**config.mk**
```make
export PLATFORM = ihp-sg13g2
export DESIGN_NAME = garage_input_conditioner
export DESIGN_NICKNAME = d
export VERILOG_FILES = /design/src/rtl/garage_pkg.sv /design/src/rtl/debounce_channel.sv /design/src/rtl/garage_input_conditioner.sv
export SDC_FILE = /design/constraint.sdc
export NUM_CORES = 1
export LEC_CHECK = 0
export BUFFER_PORTS_ARGS = -buffer_cell sg13g2_buf_4
export CORE_AREA = 18 18 81 84
export CTS_BUF_LIST = sg13g2_buf_2 sg13g2_buf_4 sg13g2_buf_8
export DETAILED_ROUTE_END_ITERATION = 6
export DIE_AREA = 0 0 99 102
export SLEW_MARGIN = 20
export SYNTH_ARGS = -nofsm -noshare
export SYNTH_HDL_FRONTEND = slang
export SYNTH_SLANG_ARGS = --single-unit
```
**constraint.sdc**
```tcl
create_clock -name CLK -period 2.03 [get_ports CLK]
set_input_delay 0.1015 -clock CLK [delete_from_list [all_inputs] [get_ports CLK]]
set_output_delay 0.1015 -clock CLK [all_outputs]
set_load 0.05 [all_outputs]
```
**src/rtl/garage_pkg.sv**
```systemverilog
`default_nettype none
// ============================================================================
// Module   : garage_pkg
// Purpose  : Shared constants for the garage door input conditioning path.
//            Provides the default synchronizer depth, the default debounce
//            interval, and the active logic levels of the button and the
//            limit switches.
// Revision : 1.0 - initial release
// ============================================================================
package garage_pkg;

    localparam int   c_DEFAULT_SYNC_STAGES     = 2;
    localparam int   c_DEFAULT_DEBOUNCE_CYCLES = 16;

    // Active levels of the physical inputs.
    localparam logic PRESSED   = 1'b1;
    localparam logic LIMIT_HIT = 1'b1;

endpackage : garage_pkg
`default_nettype wire

```
**src/rtl/debounce_channel.sv**
```systemverilog
`default_nettype none
// ============================================================================
// Module   : debounce_channel
// Purpose  : One input conditioning channel. The raw asynchronous level goes
//            through a SYNC_STAGES flop chain. The debounced level then
//            follows the synchronized value only after that value has
//            differed from it for DEBOUNCE_CYCLES consecutive clocks. Any
//            cycle of agreement restarts the qualification.
// Ports    : clk     - system clock
//            rst     - asynchronous active-high reset
//            i_raw   - raw asynchronous input level
//            o_level - debounced level
// Revision : 1.0 - initial release
// ============================================================================
module debounce_channel
    import garage_pkg::*;
#(
    parameter int SYNC_STAGES     = c_DEFAULT_SYNC_STAGES,
    parameter int DEBOUNCE_CYCLES = c_DEFAULT_DEBOUNCE_CYCLES
) (
    input  logic clk,
    input  logic rst,
    input  logic i_raw,
    output logic o_level
);

    localparam int              CNT_W       = $clog2(DEBOUNCE_CYCLES);
    localparam logic [CNT_W-1:0] c_CNT_MAX  = CNT_W'(DEBOUNCE_CYCLES - 1);

    if (SYNC_STAGES < 2) begin : g_bad_sync_stages
        $error("debounce_channel: SYNC_STAGES must be at least 2");
    end
    if (DEBOUNCE_CYCLES < 2) begin : g_bad_debounce_cycles
        $error("debounce_channel: DEBOUNCE_CYCLES must be at least 2");
    end

    logic [SYNC_STAGES-1:0] r_sync;
    logic [CNT_W-1:0]       r_cnt;
    logic                   r_level;
    logic                   w_sync;

    assign w_sync  = r_sync[SYNC_STAGES-1];
    assign o_level = r_level;

    always_ff @(posedge clk or posedge rst) begin
        if (rst) begin
            r_sync  <= '0;
            r_cnt   <= '0;
            r_level <= 1'b0;
        end else begin
            r_sync <= {r_sync[SYNC_STAGES-2:0], i_raw};
            if (w_sync == r_level) begin
                r_cnt <= '0;
            end else if (r_cnt == c_CNT_MAX) begin
                // Disagreement has persisted for the full interval.
                r_level <= w_sync;
                r_cnt   <= '0;
            end else begin
                r_cnt <= r_cnt + CNT_W'(1);
            end
        end
    end

endmodule : debounce_channel
`default_nettype wire

```
**src/rtl/garage_input_conditioner.sv**
```systemverilog
`default_nettype none
// ============================================================================
// Module   : garage_input_conditioner
// Purpose  : Conditions the wall button and the two limit switches ahead of
//            the garage door controller. Each input is synchronized and
//            debounced. The button is turned into a one-cycle Activate pulse
//            on each debounced press. The block also flags the case where
//            both limits are asserted at the same time.
// Ports    : CLK        - system clock
//            RST        - asynchronous active-high reset
//            btn_raw    - raw wall button, 1 = pressed
//            up_lim_raw - raw upper limit switch, 1 = fully open
//            dn_lim_raw - raw lower limit switch, 1 = fully closed
//            Activate   - one-cycle pulse per debounced press
//            UP_Max     - debounced upper limit level
//            DN_Max     - debounced lower limit level
//            lim_fault  - registered, 1 while UP_Max and DN_Max are both 1
// Revision : 1.0 - initial release
// ============================================================================
module garage_input_conditioner
    import garage_pkg::*;
#(
    parameter int SYNC_STAGES     = c_DEFAULT_SYNC_STAGES,
    parameter int DEBOUNCE_CYCLES = c_DEFAULT_DEBOUNCE_CYCLES
) (
    input  logic CLK,
    input  logic RST,
    input  logic btn_raw,
    input  logic up_lim_raw,
    input  logic dn_lim_raw,
    output logic Activate,
    output logic UP_Max,
    output logic DN_Max,
    output logic lim_fault
);

    logic w_btn_d;
    logic w_up_d;
    logic w_dn_d;
    logic w_btn_pressed;
    logic w_up_hit;
    logic w_dn_hit;

    logic r_btn_d_q;
    logic r_activate;
    logic r_lim_fault;

    debounce_channel #(
        .SYNC_STAGES     (SYNC_STAGES),
        .DEBOUNCE_CYCLES (DEBOUNCE_CYCLES)
    ) u_btn (
        .clk     (CLK),
        .rst     (RST),
        .i_raw   (btn_raw),
        .o_level (w_btn_d)
    );

    debounce_channel #(
        .SYNC_STAGES     (SYNC_STAGES),
        .DEBOUNCE_CYCLES (DEBOUNCE_CYCLES)
    ) u_up_lim (
        .clk     (CLK),
        .rst     (RST),
        .i_raw   (up_lim_raw),
        .o_level (w_up_d)
    );

    debounce_channel #(
        .SYNC_STAGES     (SYNC_STAGES),
        .DEBOUNCE_CYCLES (DEBOUNCE_CYCLES)
    ) u_dn_lim (
        .clk     (CLK),
        .rst     (RST),
        .i_raw   (dn_lim_raw),
        .o_level (w_dn_d)
    );

    assign w_btn_pressed = (w_btn_d == PRESSED);
    assign w_up_hit      = (w_up_d == LIMIT_HIT);
    assign w_dn_hit      = (w_dn_d == LIMIT_HIT);

    // Rising-edge detector on the debounced button. The fault flag is
    // informational only. The limit levels pass through unmasked.
    always_ff @(posedge CLK or posedge RST) begin
        if (RST) begin
            r_btn_d_q   <= 1'b0;
            r_activate  <= 1'b0;
            r_lim_fault <= 1'b0;
        end else begin
            r_btn_d_q   <= w_btn_pressed;
            r_activate  <= w_btn_pressed & ~r_btn_d_q;
            r_lim_fault <= w_up_hit & w_dn_hit;
        end
    end

    assign Activate  = r_activate;
    assign UP_Max    = w_up_hit;
    assign DN_Max    = w_dn_hit;
    assign lim_fault = r_lim_fault;

endmodule : garage_input_conditioner
`default_nettype wire
```
**Word-level counts from Yosys, hierarchy flattened**

Index checks and enable logic that the tools add are counted.

- Output and inout port bits: 4
- Register bits: 24
- Word-level logic and storage cells: 36

- Add/subtract/negate cells: 3
- Bitwise operators: 6
- Eq/ne operators: 6
- Reductions and logical operators: 3
- Mux-type cells: 6

Operators by type and width:

| operator | count |
|---|---|
| two-way mux 4 bit | 6 |
| adder 4 x 1 -> 4 bit, second input constant | 3 |
| equality test 4 bit, second input constant | 3 |
| AND reduction 2 bit | 3 |
| inverter 1 bit | 4 |
| equality test 1 bit | 3 |
| bitwise AND 1 bit | 2 |

**Logic depth before layout (Yosys ltp)**

Gate-level depths: netlist of the first run.

- Word-level depth: 3
- Depth in mapped cells: 3

**Cells and area by module**

From an unflattened synthesis of the first run, not the netlist that was laid out.

- Cell total of the unflattened synthesis: 66
- Area, all modules: 1,616.6 sq um

By module, submodules not included:

| module | instances | area each (sq um) | seq. area each (sq um) | cells an instance |
|---|---|---|---|---|
| debounce_channel | 3 | 480.8 | 342.9 | 20 |
| garage_input_conditioner | 1 | 174.2 | 147.0 | 6 |

**Worst setup path after synthesis of the first run**

No wires, ideal clock.

- Path type: register -> register
- Start: register u_dn_lim.r_level, in the netlist u_dn_lim.o_level
- End: register u_dn_lim.r_cnt[1]
- Stages on the path, launching flop included: 3
- Arrival: 0.573 ns
- Clock period less this slack: 0.699 ns
- Setup time: 0.126 ns
- Slack: 1.331 ns
- Path through: dfrbpq_1 -> xnor2_1 -> nor2_1

- Cells in the longest elaborated chain, start to end: 2

Ends and longest elaborated chain:

| item | RTL line | RTL |
|---|---|---|
| start: declaration | debounce_channel.sv:39 | `logic r_level;` |
| start signal: assignment | debounce_channel.sv:56 | `r_level <= w_sync;` |
| equality test 1 bit | debounce_channel.sv:52 | `if (w_sync == r_level) begin` |
| two-way mux 4 bit | debounce_channel.sv:52 |  |
| end signal: assignment | debounce_channel.sv:59 | `r_cnt <= r_cnt + CNT_W'(1);` |
| end: declaration | debounce_channel.sv:38 | `logic [CNT_W-1:0] r_cnt;` |

Every way passes these cells.
A chain may end at the register's enable or synchronous reset.

**Worst setup path in the final report of the first run**

- Start: register u_dn_lim.r_cnt[0]
- End: register u_dn_lim.r_level, in the netlist u_dn_lim.o_level

- Cells in the longest elaborated chain, start to end: 2

Ends and longest elaborated chain:

| item | RTL line | RTL |
|---|---|---|
| equality test 4 bit | debounce_channel.sv:54 | `end else if (r_cnt == c_CNT_MAX) begin` |
| AND reduction 2 bit (no line) | -- |  |

Every way passes these cells.

==> results of run 1 <==
[placed cells by master, fill, tap and decap left out]
master,netlist,layout
dfrbpq_1,24,24
nor2_1,12,12
buf_4,0,8
xnor2_1,6,6
xor2_1,6,6
buf_2,0,5
nand2_1,3,3
nand3_1,3,3
nand4_1,3,3
mux2_1,3,3
dlygate4sd3_1,0,3
buf_1,0,3
and2_1,1,1
nor2b_1,1,1
inv_1,1,1
[worst max-delay path, stage by stage (launching register included)]
cell and delay (ns):
dfrbpq_1 0.24, nand4_1 0.16, mux2_1 0.17
[cell families after synthesis]
family                    after synthesis  share of synthesized area
DFF                                    24                      0.736
muxes                                   3                     0.0341
buffers and inverters                   1                    0.00341
xor gates and xnor gates               12                      0.109
and+or+nand+nor                        23                      0.117
[final timing paths]
check	slack, ns	start	end	cells after the start
max in group asynchronous	1.39	RST	u_dn_lim.r_cnt[0]	4
hold reg to reg	0.20	u_btn.r_sync[0]	u_btn.r_sync[1]	0
min in group CLK	0.20	u_btn.r_sync[0]	u_btn.r_sync[1]	0
setup reg to reg	1.35	u_dn_lim.r_cnt[0]	u_dn_lim.o_level	2
setup / recovery	1.35	u_dn_lim.r_cnt[0]	u_dn_lim.o_level	2
hold / removal	0.13	RST	u_up_lim.r_sync[1]	2
[metal layers]
| metal | vias up | GRT usage |
|---|---|---|
| Metal3 | 0 | 0.0520 |
| Metal5 | - | 0 |
| Metal2 | 183 | 0.0606 |
| Metal4 | 0 | 0 |
| Metal1 | 263 | - |
[repair_timing]
item / in CTS / in global routing
setup buffers: 0 / 0
hold endpoints to repair: 3 / 0
hold buffers: 3 / 0
[metrics by stage]
step           power, W  cells  setup slack (ns)  hold WS, ns
6_report       0.000828     82              1.35        0.128
5_1_grt        0.000855     82              1.30        0.110
4_1_cts        0.000835     82              1.34        0.119
3_5_place_dp   0.000701     74              1.17        0.184
3_3_place_gp   0.000699     74              1.21        0.185
2_1_floorplan  0.000690     63              1.31        0.134
[flip-flops by register name (all words and copies together), names as in the netlist]
signal,flops
u_dn_lim.o_level,1
r_btn_d_q,1
u_up_lim.o_level,1
u_btn.o_level,1
u_dn_lim.r_cnt,4
u_dn_lim.r_sync,2
u_up_lim.r_cnt,4
u_btn.r_sync,2
u_btn.r_cnt,4
lim_fault,1
Activate,1
u_up_lim.r_sync,2
[layout make-up]
class,instances,area (µm²)
Multi-Input combinational cell,38,415
Sequential cell,24,1180
Fill cell,228,2180
Clock buffer,5,45.4
Inverter,1,5.44
Timing Repair Buffer,14,187
[power by group through the flow]
stage                     clock network (W)  logic [W]  registers (W)
after global placement                    0  0.0000252       0.000674
after global routing               0.000158  0.0000332       0.000664
final                              0.000135  0.0000296       0.000664
after detailed placement                  0  0.0000264       0.000675
after floorplan                           0  0.0000174       0.000673
after CTS                          0.000142  0.0000302       0.000663
==> summary.txt, run 1 <==
Setup path
  – Setup Crit Path Kind: register to register
  – Arrival @ worst endpoint: 0.75 ns
  – Crit Path Max Fanout: 5
  – CP endpoint kind: register
  – Setup crit start kind: register
  – Required time worst endpoint: 2.10 ns

Timing
  – Unrepaired setup endpoints after global routing: false
  – Final Max Tran Viols: 0
  – Setup_tns: 0 ns
  – Final setup fails: 0
  – Worst-Margin Slew: 0.206 ns
  – Final period utilization: 0.333
  – Hold Fails Final Rpt: 0
  – Max Clk Rate: 1480 MHz
  – Layout Skew: 0.00327 ns
  – Max-fanout violation count: 0
  – Crit path time final: 0.676 ns
  – Max-slew headroom: 0.918

Die
  – Die area: 10100 µm²
  – I/O Pins: 9
  – Die height: 102 µm
  – Tap cells: 0
  – # rows: 17
  – Initial Utilization: 0.398
  – Die W: 99 µm
  – Core Footprint: 4010 µm²

Pwr
  – Peak VDD IR: 2320 µV
  – P_leak: 146 nW
  – Switching power: 0.000109 W
  – Logic gate share of total power: 0.036
  – Clock Power Share: 0.163
  – Power Density: 453 nW/µm²
  – Int Pwr: 0.000719 W
  – Switching part of the total: 0.132
  – Flop pwr share: 0.802

Synth
  – Synthesized area: 1600 µm²
  – Top_reg_cell synth: dfrbpq_1
  – Yosys cell types: 11
  – Post-Syn Nets: 68
  – Synth top area share: 0.736
  – Fraction of the yosys area taken by sequential cells: 0.736
  – Ys Warns: 1
  – Flops & latches, synth: 24
  – Largest area contributor in the netlist: dfrbpq_1
  – Syn Inst Count: 63
  – Mean post-synth cell area: 25.3 µm²
  – Synth top area cells: dfrbpq_1 (74%), nor2_1 (5.5%), xnor2_1 (5.5%)
  – Commonest cells post-synth: dfrbpq_1 (24), nor2_1 (12), xnor2_1 (6), xor2_1 (6)
  – Top-count cell post-synth: dfrbpq_1

Drt
  – Metal3 WL: 775 µm
  – Initial DRC count: 18
  – Wire length on Metal2: 907 µm
  – Routed length per placed instance: 20.5 µm
  – Top Metal Used: Metal3
  – Vias per cell: 5.44
  – DRT Wirelength: 1680 µm
  – Drt first pass iters: 2
  – DR DRC count: 0
  – Antenna Nets Post-Route: 0
  – Routed wl Metal4: 0 µm
  – DR vias: 446

Layout
  – Final #Nets: 89
  – Share of layout cells above drive strength 1: 0.159
  – Layout area overhead: 14.5%
  – Core Util, Final: 0.456
  – Finished Cell Area: 1830 µm²
  – Ant. Diodes: 0

Run status
  – Status: finished, final reports clean

GRT
  – Total global routing overflow: 0
  – Largest net degree at the start of global routing: 9
  – Vias in the first global route: 501
  – Initial antenna violation count: 0
  – First-pass GRT wire length: 2940 µm
  – GRT Util Overall: 0.0281

CTS
  – Clk sinks: 24
  – PostCTS Resize Cnt: 0
  – CTS clock-pin slew for the worst setup and hold paths: 0.06 ns
  – TritonCTS clock tree: built
  – Num CTS Buffers: 5
  – CTS max path bufs: 2
  – H-tree levels: 2
  – Skew-Pair Late Insertion Delay: 0.19 ns
  – CTS root buf: buf_2

Placement
  – Final GP Congestion: 0.481
  – Number of I/O port buffers: 8
  – Detail Placement HPWL: 1270 µm
  – Placement-stage cell area: 1730 µm²

Run
  – Maxcap violations: 0

Hold path
  – Worst hold path class: primary input to asynchronous set/reset pin
No activity file was read; power rests on OpenSTA's default activity.
==> inputs of run 2 (changes only) <==
clock period = 0.8 ns   (was 2.03 ns; I/O delays follow)
==> run 2 against run 1 <==
Against the previous run: critical path type unchanged; die area stayed put; global-route usage is essentially flat; critical endpoint is now u_dn_lim.r_cnt[3]; design area grew 0.20%; register-to-register slack got worse by 1.2 ns; largest power group unchanged; hold slack improved by 0.038 ns; core utilization rose by 0.090 points; count of clock-buffer cells in the layout stayed put; first-iteration DRC count did not move; clock skew down 0.00068 ns; sequential power rose to 2.5 times the previous value; via count fell by 1.8%; final cell count did not move.
==> summary.txt, run 2 (same netlist as run 1, synthesis figures left out) <==
Run status
  – Status: finished, final reports clean

Pwr
  – Peak VDD IR: 6810 µV (+190%)
  – Power, Total: 0.00211 W (+150%)
  – Switching part of the total: 0.135 (+0.00320)
  – Flop pwr share: 0.799 (-0.003)
  – P_leak: 146 nW (about the same)
  – Logic gate share of total power: 0.036 (about the same)
  – Switching power: 0.000285 W (+160%)
  – Int Pwr: 0.00182 W (+150%)
  – Clock Power Share: 0.166 (+0.003)
  – Power Density: 1150 nW/µm² (+150%)

CTS
  – Clk sinks: 24 (unchanged)
  – # Post-CTS Setup Buffers: 0 (unchanged)
  – H-tree levels: 2 (unchanged)
  – PostCTS Resize Cnt: 0 (unchanged)
  – CTS root buf: buf_2
  – Skew-Pair Late Insertion Delay: 0.20 ns (about the same)
  – CTS max path bufs: 2 (unchanged)
  – Num CTS Buffers: 5 (unchanged)
  – CTS clock-pin slew for the worst setup and hold paths: 0.06 ns (about the same)
  – TritonCTS clock tree: built
  – Hold_buf cts: 3 (unchanged)

Drt
  – Vias per cell: 5.34 (-1.8%)
  – Drt first pass iters: 3 (+1)
  – Initial DRC count: 18 (unchanged)
  – DR vias: 438 (-1.8%)
  – DRT Wirelength: 1680 µm (-0.18%)
  – Antenna Nets Post-Route: 0 (unchanged)
  – DR DRC count: 0 (unchanged)
  – Routed length per placed instance: 20.5 µm (-0.18%)

Placement
  – Detail Placement HPWL: 1230 µm (-3.6%)
  – Number of I/O port buffers: 8 (unchanged)
  – Final GP Congestion: 0.475 (-1.2%)

Setup path
  – Required time worst endpoint: 0.88 ns (-1.22 ns)
  – Crit Path Max Fanout: 5 (unchanged)
  – Arrival @ worst endpoint: 0.73 ns (-0.02 ns)
  – Setup crit start kind: register
  – Setup Crit Path Kind: register to register
  – Cell count of the worst reg-to-reg path: 3 (+1)
  – CP endpoint kind: register

Timing
  – Final period utilization: 0.816 (+0.483)
  – Unrepaired setup endpoints after global routing: false
  – Layout Skew: 0.00260 ns (-0.000676 ns)
  – Max-slew headroom: 0.929 (+0.0106)
  – Hold Fails Final Rpt: 0 (unchanged)
  – Setup_tns: 0 ns (unchanged)
  – Max-fanout violation count: 0 (unchanged)
  – Final setup fails: 0 (unchanged)
  – Worst-Margin Slew: 0.179 ns (-0.0267 ns)
  – Crit path time final: 0.653 ns (-0.0233 ns)
  – Final Max Tran Viols: 0 (unchanged)
  – Max Clk Rate: 1530 MHz (+3.6%)

Die
  – Die W: 99 µm (unchanged)
  – Die area: 10100 µm² (unchanged)
  – Tap cells: 0 (unchanged)
  – Core Footprint: 4010 µm² (unchanged)
  – I/O Pins: 9 (unchanged)
  – # rows: 17 (unchanged)
  – Initial Utilization: 0.398 (unchanged)
  – Die height: 102 µm (unchanged)

Hold path
  – Worst hold path class: primary input to asynchronous set/reset pin

Layout
  – Most common cell after layout, fill and taps aside: dfrbpq_1
  – Share of layout cells above drive strength 1: 0.183 (+0.0244)
  – Top flop regs: u_btn.r_cnt x4, u_dn_lim.r_cnt x4, u_up_lim.r_cnt x4
  – Core Util, Final: 0.457 (+0.000905)
  – Layout area overhead: 14.8%
  – Final #Nets: 89 (unchanged)
  – Ant. Diodes: 0 (unchanged)
  – Leading cell types in the layout, fill and taps excluded: dfrbpq_1 (24), nor2_1 (12), buf_4 (8)

Run
  – Maxcap violations: 0 (unchanged)

GRT
  – GRT Util Overall: 0.0276 (-0.000417)
  – Vias in the first global route: 504 (+0.60%)
  – Initial antenna violation count: 0 (unchanged)
  – Largest net degree at the start of global routing: 9 (unchanged)
  – First-pass GRT wire length: 2760 µm (-6.1%)
  – Total global routing overflow: 0 (unchanged)
## run 2: changes by cell type in the layout (fill, tap and decap cells not counted)
cell,previous run,this run
buf_1,3,1
buf_2,5,7
## run 2: area by class of cell
cell class                      instances  area (µm²)
Fill cell                             226        2180
Sequential cell                        24        1180
Multi-Input combinational cell         38         415
Timing Repair Buffer                   14         191
Clock buffer                            5        45.4
Inverter                                1        5.44
## run 2: worst paths after layout
| path | from | end | slack (ns) |
|---|---|---|---|
| worst min-delay path | RST | u_btn.r_cnt[2] | 0.17 |
| worst max register to register | u_dn_lim.r_cnt[0] | u_dn_lim.r_cnt[3] | 0.15 |
| max in group asynchronous | RST | u_up_lim.r_cnt[2] | 0.43 |
| min in group CLK | u_dn_lim.r_sync[0] | u_dn_lim.r_sync[1] | 0.20 |
| worst min register to register | u_dn_lim.r_sync[0] | u_dn_lim.r_sync[1] | 0.20 |
| worst max-delay path | u_dn_lim.r_cnt[0] | u_dn_lim.r_cnt[3] | 0.15 |
## run 2: routing by layer
layer   vias to the layer above  routed length (µm)  share of wire  global-route usage
Metal1                      263                   -              -                   -
Metal5                        -                   0              0                   0
Metal2                      175                 853           0.51              0.0621
Metal4                        0                   0              0                   0
Metal3                        0                 825           0.49              0.0494
## run 2: metrics by stage
| step | std cells | worst slack (ns) | hold WS, ns | cell area, µm² |
|---|---|---|---|---|
| 2_1_floorplan | 63 | 0.101 | 0.0722 | 1600 |
| 3_3_place_gp | 74 | 0.170 | 0.132 | 1740 |
| 3_5_place_dp | 74 | 0.154 | 0.132 | 1740 |
| 4_1_cts | 82 | 0.128 | 0.168 | 1830 |
| 5_1_grt | 82 | 0.0858 | 0.170 | 1830 |
| 6_report | 82 | 0.147 | 0.166 | 1830 |
## run 2: critical path, cell delays in order, from the launching register on
cell,delay [ns]
dfrbpq_1,0.24
nand3_1,0.11
xor2_1,0.12
nor2_1,0.06
## run 2: power by group through the flow
stage               clock [W]  sequential, W  combinational (W)
finish               0.000349        0.00168          0.0000753
global route         0.000403        0.00168          0.0000840
CTS                  0.000364        0.00168          0.0000765
detailed placement          0        0.00171          0.0000674
global placement            0        0.00171          0.0000657
floorplan                   0        0.00171          0.0000443
